--- src/rtl/aes_core_scheduler.sv ---
// aes_core_scheduler
// Shares one AES encipher core between NUM_REQ requesters. A round-robin
// arbiter picks a request, the FSM launches the core with an init pulse and
// steps the round counter and key index once per cycle. It then waits for done
// or a timeout and returns the tagged result on a valid/ready port.
//
// Handshake rule (request and response ports): a transfer happens on the
// rising edge where valid and ready are both high. The source keeps valid and
// its payload stable until that edge, and ready never depends on the other
// side's ready.
module aes_core_scheduler #(
    parameter int NUM_REQ      = 2,
    parameter int NUM_ROUNDS   = 10,
    parameter int DONE_TIMEOUT = 4,
    localparam int IDW         = (NUM_REQ > 1) ? $clog2(NUM_REQ) : 1
) (
    input  logic                   i_clk,
    input  logic                   i_rst,
    input  logic [NUM_REQ-1:0]     i_req_valid,
    input  logic [NUM_REQ*128-1:0] i_req_plain,
    output logic [NUM_REQ-1:0]     o_req_ready,
    output logic                   o_rsp_valid,
    input  logic                   i_rsp_ready,
    output logic [127:0]           o_rsp_cipher,
    output logic [IDW-1:0]         o_rsp_id,
    output logic                   o_rsp_err,
    output logic                   o_core_init,
    output logic [127:0]           o_core_plain,
    output logic [3:0]             o_core_round,
    output logic [3:0]             o_key_idx,
    input  logic                   i_core_done,
    input  logic [127:0]           i_core_cipher,
    output logic [2:0]             o_dbg_state
);

    localparam int WCW = $clog2(DONE_TIMEOUT + 1);

    typedef enum logic [2:0] {
        S_IDLE = 3'd0,
        S_LOAD = 3'd1,
        S_RUN  = 3'd2,
        S_WAIT = 3'd3,
        S_RESP = 3'd4
    } state_t;

    state_t         state;
    logic [IDW-1:0] rr_ptr;
    logic [IDW-1:0] grant_idx;
    logic [IDW-1:0] cand_idx;
    logic           grant_found;
    logic [3:0]     rnd;
    logic [WCW-1:0] wait_cnt;
    // Set once done has been captured; the following WAIT cycle hands over to RESP.
    logic           captured;

    assign o_dbg_state = state;

    // Round-robin search: first valid requester at or after rr_ptr, wrapping.
    always_comb begin
        grant_found = 1'b0;
        grant_idx   = '0;
        cand_idx    = '0;
        for (int i = 0; i < NUM_REQ; i++) begin
            if (int'(rr_ptr) + i >= NUM_REQ)
                cand_idx = IDW'(int'(rr_ptr) + i - NUM_REQ);
            else
                cand_idx = IDW'(int'(rr_ptr) + i);
            if (!grant_found && i_req_valid[cand_idx]) begin
                grant_found = 1'b1;
                grant_idx   = cand_idx;
            end
        end
    end

    // One-hot accept strobe, only offered while idle.
    always_comb begin
        o_req_ready = '0;
        if (state == S_IDLE && grant_found)
            o_req_ready[grant_idx] = 1'b1;
    end

    // Job sequencer with registered core and response outputs.
    always_ff @(posedge i_clk) begin
        if (i_rst) begin
            state        <= S_IDLE;
            rr_ptr       <= '0;
            rnd          <= '0;
            wait_cnt     <= '0;
            captured     <= 1'b0;
            o_rsp_valid  <= 1'b0;
            o_rsp_cipher <= '0;
            o_rsp_id     <= '0;
            o_rsp_err    <= 1'b0;
            o_core_init  <= 1'b0;
            o_core_plain <= '0;
            o_core_round <= '0;
            o_key_idx    <= '0;
        end else begin
            case (state)
                S_IDLE: begin
                    if (grant_found) begin
                        o_core_plain <= i_req_plain[int'(grant_idx)*128 +: 128];
                        o_rsp_id     <= grant_idx;
                        rr_ptr       <= (int'(grant_idx) == NUM_REQ - 1) ? '0 : grant_idx + IDW'(1);
                        o_core_init  <= 1'b1;
                        o_core_round <= 4'd0;
                        o_key_idx    <= 4'd0;
                        state        <= S_LOAD;
                    end
                end
                S_LOAD: begin
                    o_core_init  <= 1'b0;
                    rnd          <= 4'd1;
                    o_core_round <= 4'd1;
                    o_key_idx    <= 4'd1;
                    state        <= S_RUN;
                end
                S_RUN: begin
                    if (rnd == 4'(NUM_ROUNDS)) begin
                        // Round outputs stay at the last round through WAIT.
                        wait_cnt <= '0;
                        captured <= 1'b0;
                        state    <= S_WAIT;
                    end else begin
                        rnd          <= rnd + 4'd1;
                        o_core_round <= rnd + 4'd1;
                        o_key_idx    <= rnd + 4'd1;
                    end
                end
                S_WAIT: begin
                    if (captured) begin
                        o_rsp_valid  <= 1'b1;
                        o_core_round <= 4'd0;
                        o_key_idx    <= 4'd0;
                        state        <= S_RESP;
                    end else if (i_core_done) begin
                        o_rsp_cipher <= i_core_cipher;
                        o_rsp_err    <= 1'b0;
                        captured     <= 1'b1;
                    end else if (wait_cnt == WCW'(DONE_TIMEOUT - 1)) begin
                        o_rsp_cipher <= '0;
                        o_rsp_err    <= 1'b1;
                        o_rsp_valid  <= 1'b1;
                        o_core_round <= 4'd0;
                        o_key_idx    <= 4'd0;
                        state        <= S_RESP;
                    end else begin
                        wait_cnt <= wait_cnt + WCW'(1);
                    end
                end
                S_RESP: begin
                    if (i_rsp_ready) begin
                        o_rsp_valid  <= 1'b0;
                        o_rsp_cipher <= '0;
                        o_rsp_err    <= 1'b0;
                        state        <= S_IDLE;
                    end
                end
                default: state <= S_IDLE;
            endcase
        end
    end

endmodule

--- config.mk ---
export PLATFORM = ihp-sg13g2
export DESIGN_NAME = aes_core_scheduler
export DESIGN_NICKNAME = d
export VERILOG_FILES = /design/src/rtl/aes_core_scheduler.sv
export SDC_FILE = /design/constraint.sdc
export NUM_CORES = 1
export LEC_CHECK = 0
export ABC_AREA = 1
export BUFFER_PORTS_ARGS = -buffer_cell sg13g2_buf_2
export CAP_MARGIN = 25
export CORE_ASPECT_RATIO = 0.75
export CORE_MARGIN = 20
export CORE_UTILIZATION = 40
export CTS_CLUSTER_DIAMETER = 100
export CTS_CLUSTER_SIZE = 4
export DETAILED_ROUTE_END_ITERATION = 6
export PLACE_DENSITY = 0.69
export SYNTH_ARGS = -nofsm -noshare
export SYNTH_HDL_FRONTEND = slang
export SYNTH_SLANG_ARGS = --single-unit
--- constraint.sdc ---
create_clock -name i_clk -period 2.2 [get_ports i_clk]
set_clock_uncertainty 0.1 [all_clocks]
set_input_delay 0.11 -clock i_clk [delete_from_list [all_inputs] [get_ports i_clk]]
set_output_delay 0.11 -clock i_clk [all_outputs]
set_load 0.005 [all_outputs]
==> impl_metrics.env, run 1 <==
export IMPL_status="finished with violations"
export IMPL_failed_checks="max-fanout violations"
export IMPL_syn_to_final_growth_pct=75.2
export IMPL_powerDensity_nw_per_um2=529
export IMPL_cellLeakagePower_nw=1580
export IMPL_timing_final_hold_violations=0
export IMPL_yosysWarningCount=1
export IMPL_grt_start_max_net_pins=17
export IMPL_synth_seq_cells=276
export IMPL_crit_type="reg2reg"
export IMPL_design_area_sq_um=43000
export IMPL_postRouteWirelength_mm=94.9
export IMPL_worst_slew_pin_slew_ns=0.327
export IMPL_taps=0
export IMPL_post_route_period_util=0.958
export IMPL_grt_pass1_wl_mm=135
export IMPL_rsz0062_at_grt="false"
export IMPL_boundaryPins=663
export IMPL_core_area_sq_um=60500
export IMPL_cts_max_path_buffers=3
export IMPL_synthCells=1419
export IMPL_clk_latency_ns=0.31
export IMPL_yosys_area_top_type_share=0.551
export IMPL_dr_pass1_iters=5
export IMPL_fp_row_count=56
export IMPL_cts_sinks=276
export IMPL_ys_flop_type="dfrbpq_1"
export IMPL_grtUsageTotal=0.144
export IMPL_cts_tree="built"
export IMPL_synth_comb_area_leader="compound AO/OA/AOI/OAI gates"
export IMPL_finish_utilization=0.711
export IMPL_min_path_type="in2reg"
export IMPL_antenna_found_initial=0
export IMPL_drc=0
export IMPL_combPwrFrac=0.236
export IMPL_seq_area_frac_synth=0.551
export IMPL_wl_per_cell_microns=32.5
export IMPL_relSlewSlack=0.870
export IMPL_clock_fmax_mhz=474
export IMPL_io_buffers=662
export IMPL_dieArea_sq_um=82900
export IMPL_synth_xor_area_frac=0
export IMPL_numPlacedInstances=2434
export IMPL_worstPathMaxFanout=7
export IMPL_diodes=0
export IMPL_layout_drive_gt1_share=0.313
export IMPL_yosys_area_share_simple=0.134
export IMPL_period_minus_slack_ns=2.11
export IMPL_numCtsBuffers=86
export IMPL_die_x_microns=326
export IMPL_die_h_microns=254
export IMPL_seqPwrFrac=0.383
export IMPL_fanout_violations=1
export IMPL_cp_arrival_ns=2.20
export IMPL_end_kind="flop"
export IMPL_cp_start_kind="flop"
export IMPL_switching_power_mw=5.41
export IMPL_drt_iter0_markers=1387
export IMPL_ir_worst_vdd_mv=12.0
export IMPL_viasPerCell=5.67
export IMPL_yosysMostFrequentCell="dfrbpq_1"
export IMPL_syn_area_sq_um=24500
export IMPL_clk_pin_slew_ns=0.02
export IMPL_place_area_sq_um=32200
export IMPL_synth_area_top_cells="dfrbpq_1, o21ai_1, a22oi_1"
export IMPL_grt_remaining_overflow=0
export IMPL_start_util=0.406
export IMPL_first_global_vias=16500
export IMPL_setup_violations=0
export IMPL_root_buffer="buf_16"
export IMPL_clkPwrFrac=0.381
export IMPL_maxSlewViolCount=0
export IMPL_final_cells=2921
export IMPL_detail_route_antenna_nets=0
export IMPL_swShare=0.238
export IMPL_htree_levels=4
export IMPL_intPower_mw=17.3
export IMPL_synth_common_cells="dfrbpq_1, o21ai_1, inv_1"
export IMPL_place_gp_congestion=0.714
export IMPL_dp_hpwl_mm=65.6
export IMPL_muxShareOfSynthArea=0
export IMPL_synth_compound_area_frac=0.205
export IMPL_finalNetCount=3302
export IMPL_crit_required_ns=2.29
export IMPL_syn_avg_cell_area_sq_um=17.3
export IMPL_vias=16600
export IMPL_tns_ns=0
export IMPL_yosysTopAreaCell="dfrbpq_1"
export IMPL_cap_violations=0
export IMPL_synth_cell_types=21
==> cells by family (layout without fill, tap and decap cells) <==
| logic type | Yosys count | after routing |
|---|---|---|
| other cells | 1 | 276 |
| simple gates | 348 | 348 |
| compound gates | 529 | 529 |
| buf+inv | 265 | 1492 |
| flops | 276 | 276 |
==> per-stage QoR <==
stage          setup slack (ns)  hold WS, ns  power [mW]
6_report                 0.0924        0.129        22.7
2_1_floorplan             0.991        0.118        11.2
5_1_grt                 0.00388        0.136        23.4
3_5_place_dp              0.393        0.183        12.7
4_1_cts                  0.0204       0.0823        22.3
3_3_place_gp              0.535        0.178        12.6
==> worst max-delay path: stages, from the launching register on <==
cell           delay [ns]
dfrbpq_1             0.23
nor2_2               0.12
nand2_2              0.08
nor2_2               0.11
inv_4                0.07
buf_1                0.13
buf_1                0.15
buf_2                0.14
buf_2                0.14
a22oi_1              0.18
a21oi_1              0.12
dlygate4sd3_1        0.40
==> routing by layer <==
metal   track usage  vias up  routed length (microns)
Metal5      0.00123        -                      596
Metal4       0.0215       59                     7580
Metal3        0.216      952                    39100
Metal2        0.355     7833                    47600
Metal1            -     7728                        -
==> sequential cells by signal, indices dropped and copies added (netlist names) <==
signal / count
o_rsp_cipher: 128
o_rsp_err: 1
captured: 1
o_core_init: 1
rr_ptr: 1
wait_cnt: 3
rnd: 4
o_rsp_id: 1
o_dbg_state: 3
o_rsp_valid: 1
o_key_idx: 4
o_core_plain: 128
==> layout by cell type (no fill, tap or decap), drive strengths merged <==
master	Yosys	layout
buf	120	961
dlygate4sd3	0	386
dfrbpq	276	276
tiehi	1	276
o21ai	259	259
nand2	151	151
inv	145	145
a21oi	143	143
nor2b	140	140
a22oi	127	127
nor2	30	30
nand3	11	11
nand2b	10	10
nor3	5	5
nand3b	1	1
==> final cells by class <==
cell class / instances / area [sq um]
Clock buffer: 97 / 4400
Fill cell: 2468 / 17500
Inverter: 145 / 795
Multi-Input combinational cell: 877 / 8320
Sequential cell: 276 / 13500
Tie cell: 276 / 2000
Timing Repair Buffer: 1250 / 13900
==> power by group through the flow <==
stage	logic [mW]	registers (mW)	clock network, mW
final	5.37	8.70	8.66
after global routing	5.74	8.75	8.91
after CTS	5.03	8.65	8.63
after detailed placement	4.01	8.68	0
after global placement	3.93	8.66	0
after floorplan	2.61	8.59	0
==> worst paths after layout <==
check / start / end / slack [ns] / cells past startpoint
worst max-delay path: o_dbg_state[2] / o_core_plain[97] / 0.09 / 11
worst min-delay path: i_req_valid[1] / o_dbg_state[0] / 0.13 / 5
worst max register to register: o_dbg_state[2] / o_core_plain[97] / 0.09 / 11
worst min register to register: wait_cnt[2] / wait_cnt[2] / 0.19 / 2
==> what timing repair did <==
item | 4_1_cts | 5_1_grt
hold buffers | 386 | 0
resized for setup | 0 | 11
setup endpoints to repair | 0 | 66
setup buffers | 0 | 4
hold endpoints to repair | 260 | 0
Note: power is estimated with default switching activity, not from simulation.
==> run 2: changes to the inputs <==
--- a/config.mk
+++ b/config.mk
@@ -14,6 +14,7 @@
 export CTS_CLUSTER_DIAMETER = 100
 export CTS_CLUSTER_SIZE = 4
 export DETAILED_ROUTE_END_ITERATION = 6
+export MAX_ROUTING_LAYER = Metal4
 export PLACE_DENSITY = 0.69
 export SYNTH_ARGS = -nofsm -noshare
 export SYNTH_HDL_FRONTEND = slang
==> run 2 against run 1 <==
  * The run still ends with max-fanout violations unresolved
  * Register-to-register slack better by 0.02 ns
  * Critical path depth stayed put
  * Count of clock-buffer cells in the layout stayed put
  * Worst setup slack better by 0.015 ns
  * First-iteration DRC count is 0.94% higher
  * Die area stayed put
  * Critical path type unchanged
  * Highest routed layer is now Metal4
==> impl_metrics.env, run 2 (synthesized netlist as in run 1, its figures left out) <==
export IMPL_multi_input_area_sq_um=8320
export IMPL_final_cell_mix="buf_2, dlygate4sd3_1, dfrbpq_1, tiehi, o21ai_1"
export IMPL_min_path_type="in2reg"
export IMPL_root_buffer="buf_16"
export IMPL_diodes=0
export IMPL_io_buffers=662
export IMPL_cp_arrival_ns=2.19
export IMPL_wl_metal4_mm=7.82
export IMPL_maxSlewViolCount=0
export IMPL_worstPathMaxFanout=8
export IMPL_regArea_sq_um=13500
export IMPL_drt_metal2_wl_mm=47.5
export IMPL_grt_pass1_wl_mm=136
export IMPL_timing_critical_path_mode_cell="buf_1"
export IMPL_metal3_length_mm=39.9
export IMPL_status="finished with violations"
export IMPL_cts_sinks=276
export IMPL_syn_to_final_growth_pct=75.3
export IMPL_grt_remaining_overflow=0
export IMPL_clk_pin_slew_ns=0.02
export IMPL_final_common_cell="buf_2"
export IMPL_detail_route_antenna_nets=0
export IMPL_drc=0
export IMPL_fanout_violations=1
export IMPL_cts_tree="built"
export IMPL_nFillCells=2462
export IMPL_wl_per_cell_microns=32.6
export IMPL_dieArea_sq_um=82900
export IMPL_ir_worst_vdd_mv=12.0
export IMPL_worst_slew_pin_slew_ns=0.335
export IMPL_die_x_microns=326
export IMPL_clk_latency_ns=0.31
export IMPL_dr_pass1_iters=5
export IMPL_viasPerCell=5.66
export IMPL_dp_hpwl_mm=65.6
export IMPL_htree_levels=4
export IMPL_postRouteWirelength_mm=95.2
export IMPL_clock_fmax_mhz=478
export IMPL_numCtsBuffers=86
export IMPL_numPlacedInstances=2434
export IMPL_failed_checks="max-fanout violations"
export IMPL_total_power_mw=22.8
export IMPL_drt_iter0_markers=1400
export IMPL_crit_type="reg2reg"
export IMPL_fp_row_count=56
export IMPL_powerDensity_nw_per_um2=530
export IMPL_die_h_microns=254
export IMPL_post_place_ws_ns=0.393
export IMPL_slowest_delay_ns=0.42
export IMPL_final_cells=2922
export IMPL_relSlewSlack=0.866
export IMPL_antenna_found_initial=0
export IMPL_period_minus_slack_ns=2.09
export IMPL_layout_drive_gt1_share=0.313
export IMPL_top_regs="o_core_plain x128, o_rsp_cipher x128"
export IMPL_boundaryPins=663
export IMPL_worst_hold_slack_ns=0.127
export IMPL_place_gp_congestion=0.916
export IMPL_finish_utilization=0.711
export IMPL_start_util=0.406
export IMPL_grtUsageTotal=0.200
export IMPL_r2r_start="o_dbg_state[2]"
export IMPL_core_area_sq_um=60500
export IMPL_rsz0062_at_grt="false"
export IMPL_first_global_vias=16600
export IMPL_fin_ws_ns=0.108
export IMPL_taps=0
export IMPL_vias=16500
export IMPL_cts_max_path_buffers=3
export IMPL_grt_start_max_net_pins=17
export IMPL_cellLeakagePower_nw=1580
export IMPL_crit_chain="nor2_2 -> nand2_2 -> nor2_2 -> inv_4 -> buf_1 -> buf_1 -> buf_1 -> buf_2 -> a22oi_1 -> a21oi_1 -> dlygate4sd3_1"
export IMPL_end_kind="flop"
export IMPL_design_area_sq_um=43000
export IMPL_finalNetCount=3303
export IMPL_cap_violations=0
export IMPL_hold_start="i_req_valid[1]"
export IMPL_cp_start_kind="flop"
export IMPL_crit_start="o_dbg_state[2]"
export IMPL_place_area_sq_um=32200
export IMPL_post_route_period_util=0.951
export IMPL_cpMaxStageDelayCell="dlygate4sd3_1"
export IMPL_timing_final_hold_violations=0
export IMPL_tns_ns=0
export IMPL_crit_required_ns=2.29
export IMPL_setup_violations=0
==> run 2: cell types whose count changed in the layout (fill, tap and decap cells not counted) <==
cell   delta
buf_8     +1
==> run 2: metal layers <==
| metal | track usage | vias to the layer above | part of all wire |
|---|---|---|---|
| Metal4 | 0.0231 | 0 | 0.082 |
| Metal2 | 0.355 | 7854 | 0.50 |
| Metal3 | 0.217 | 957 | 0.42 |
| Metal5 | - | - | 0 |
| Metal1 | - | 7726 | - |
==> run 2: repair_timing <==
item                                    4_1_cts  5_1_grt
hold endpoints to repair                    260        0
setup buffers                                 0        5
resized for setup                             0       11
endpoints found under the setup margin        0       68
hold buffers                                386        0
==> run 2: where the power goes <==
part / internal (mW) / total (mW) / switching, mW
Combinational: 2.71 / 5.41 / 2.70
Clock: 6.37 / 8.68 / 2.30
Sequential: 8.24 / 8.70 / 0.457
==> run 2: area by class of cell <==
type,instances,share of cell area
Multi-Input combinational cell,877,0.194
Clock buffer,97,0.102
Inverter,145,0.0185
Tie cell,276,0.0466
Sequential cell,276,0.314
Timing Repair Buffer,1251,0.325
==> run 2: worst paths after layout <==
kind	slack [ns]	cells after the start	endpoint
worst max register to register	0.11	11	o_core_plain[13]
worst max-delay path	0.11	11	o_core_plain[13]
worst min register to register	0.19	2	wait_cnt[2]
worst min-delay path	0.13	5	o_dbg_state[0]
==> run 2: critical path: cells and delay by family, from the launching register on <==
kind | cells | cell delay (ns)
flops | 1 | 0.23
buf+inv | 6 | 1.08
compound gates | 2 | 0.25
simple gates | 3 | 0.31
==> run 3: changes to the inputs <==
--- a/config.mk
+++ b/config.mk
@@ -14,8 +14,8 @@
 export CTS_CLUSTER_DIAMETER = 100
 export CTS_CLUSTER_SIZE = 4
 export DETAILED_ROUTE_END_ITERATION = 6
-export MAX_ROUTING_LAYER = Metal4
-export PLACE_DENSITY = 0.69
+export PLACE_DENSITY_LB_ADDON = 0.2
+export SKIP_CTS_REPAIR_TIMING = 1
 export SYNTH_ARGS = -nofsm -noshare
 export SYNTH_HDL_FRONTEND = slang
 export SYNTH_SLANG_ARGS = --single-unit
==> run 3 against run 2 <==
  * The flow still finishes with violations (max-fanout violations)
  * Count of clock-buffer cells in the layout is the same
  * First-iteration DRC count shrank 15%
  * Clock power shrank 0.9%
  * Cell area shrank 0.44%
  * Critical endpoint is now o_core_plain[27]
==> impl_metrics.env, run 3 (synthesized netlist as in run 1, its figures left out) <==
export IMPL_fp_row_count=56
export IMPL_seqPwrFrac=0.392
export IMPL_die_x_microns=326
export IMPL_htree_levels=4
export IMPL_nFillCells=2554
export IMPL_clk_pin_slew_ns=0.02
export IMPL_relSlewSlack=0.864
export IMPL_post_place_ws_ns=0.391
export IMPL_design_area_sq_um=42800
export IMPL_cts_sinks=276
export IMPL_failed_checks="max-fanout violations"
export IMPL_diodes=0
export IMPL_final_common_cell="buf_2"
export IMPL_cellLeakagePower_nw=1570
export IMPL_drt_iter0_markers=1185
export IMPL_finish_utilization=0.708
export IMPL_cp_arrival_ns=2.18
export IMPL_switching_power_mw=5.12
export IMPL_worst_slew_pin_slew_ns=0.341
export IMPL_dr_pass1_iters=4
export IMPL_clock_fmax_mhz=478
export IMPL_clkPwrFrac=0.389
export IMPL_boundaryPins=663
export IMPL_total_power_mw=22.1
export IMPL_crit_type="reg2reg"
export IMPL_wl_per_cell_microns=29.9
export IMPL_place_gp_congestion=0.621
export IMPL_drc=0
export IMPL_fanout_violations=1
export IMPL_intPower_mw=17.0
export IMPL_top_layer="Metal5"
export IMPL_numCtsBuffers=86
export IMPL_top_regs="o_core_plain x128, o_rsp_cipher x128"
export IMPL_end_kind="flop"
export IMPL_cts_max_path_buffers=3
export IMPL_dieArea_sq_um=82900
export IMPL_grt_start_max_net_pins=17
export IMPL_metal3_length_mm=34.1
export IMPL_postRouteWirelength_mm=86.9
export IMPL_taps=0
export IMPL_die_h_microns=254
export IMPL_place_area_sq_um=32100
export IMPL_syn_to_final_growth_pct=74.6
export IMPL_grt_remaining_overflow=0
export IMPL_cts_tree="built"
export IMPL_antenna_found_initial=0
export IMPL_period_minus_slack_ns=2.09
export IMPL_crit_required_ns=2.29
export IMPL_combPwrFrac=0.219
export IMPL_status="finished with violations"
export IMPL_setup_violations=0
export IMPL_wl_metal4_mm=6.10
export IMPL_viasPerCell=5.48
export IMPL_timing_final_hold_violations=0
export IMPL_worst_hold_slack_ns=0.142
export IMPL_finalNetCount=3293
export IMPL_min_path_type="in2reg"
export IMPL_worstPathMaxFanout=7
export IMPL_drt_metal2_wl_mm=46.7
export IMPL_maxSlewViolCount=0
export IMPL_cap_violations=0
export IMPL_final_cell_mix="buf_2, dlygate4sd3_1, dfrbpq_1, tiehi, o21ai_1"
export IMPL_layout_drive_gt1_share=0.309
export IMPL_detail_route_antenna_nets=0
export IMPL_grtUsageTotal=0.113
export IMPL_grt_pass1_wl_mm=106
export IMPL_powerDensity_nw_per_um2=517
export IMPL_io_buffers=662
export IMPL_root_buffer="buf_16"
export IMPL_cp_start_kind="flop"
export IMPL_ir_worst_vdd_mv=14.5
export IMPL_dp_hpwl_mm=61.5
export IMPL_fin_ws_ns=0.109
export IMPL_first_global_vias=14100
export IMPL_vias=16000
export IMPL_core_area_sq_um=60500
export IMPL_start_util=0.406
export IMPL_swShare=0.232
export IMPL_clk_latency_ns=0.31
export IMPL_post_route_period_util=0.950
==> run 3: cell count changes in the layout (fill, tap and decap cells not counted) <==
cell and change:
dlygate4sd3_1 +1, buf_1 +5, buf_2 -8, buf_4 -2
buf_8 -6
==> run 3: through the flow <==
stage          setup TNS (ns)  std cells
2_1_floorplan               0       1694
3_3_place_gp                0       2427
3_5_place_dp                0       2428
4_1_cts                     0       2525
5_1_grt                -0.234       2912
6_report                    0       2912
==> run 3: cell type report <==
| class | instances | area (sq um) | share of cell area |
|---|---|---|---|
| clock buffer | 97 | 4400 | 0.103 |
| inverter | 145 | 795 | 0.0186 |
| multi-input combinational | 877 | 8320 | 0.194 |
| sequential | 276 | 13500 | 0.316 |
| tie | 276 | 2000 | 0.0468 |
| timing repair buffer | 1241 | 13800 | 0.322 |
==> run 3: worst paths after layout <==
path | startpoint | end | slack, ns | cells past startpoint
worst max-delay path | o_dbg_state[2] | o_core_plain[27] | 0.11 | 10
worst min-delay path | i_req_valid[0] | o_dbg_state[0] | 0.14 | 5
worst max register to register | o_dbg_state[2] | o_core_plain[27] | 0.11 | 10
worst min register to register | rr_ptr | rr_ptr | 0.20 | 2
==> run 3: per-layer routing <==
layer	vias up	global-route usage
Metal1	7698	-
Metal5	-	0
Metal3	745	0.178
Metal4	8	0.00345
Metal2	7511	0.281
==> run 3: worst max-delay path, cell delays in order (launching register included) <==
cell and delay (ns):
dfrbpq_1 0.23, nor2_2 0.12, nand2_2 0.08, nor2_2 0.12
inv_4 0.06, nor2_2 0.20, buf_2 0.20, buf_1 0.21
nand2_2 0.07, a21oi_1 0.13, dlygate4sd3_1 0.43
==> run 3: power groups by stage <==
| stage | registers (mW) | clock network, mW | logic (mW) |
|---|---|---|---|
| 6_report | 8.68 | 8.60 | 4.85 |
| 5_1_grt | 8.74 | 8.87 | 5.24 |
| 4_1_cts | 8.65 | 8.63 | 3.87 |
| 3_5_place_dp | 8.69 | 0 | 3.84 |
| 3_3_place_gp | 8.68 | 0 | 3.79 |
| 2_1_floorplan | 8.59 | 0 | 2.61 |
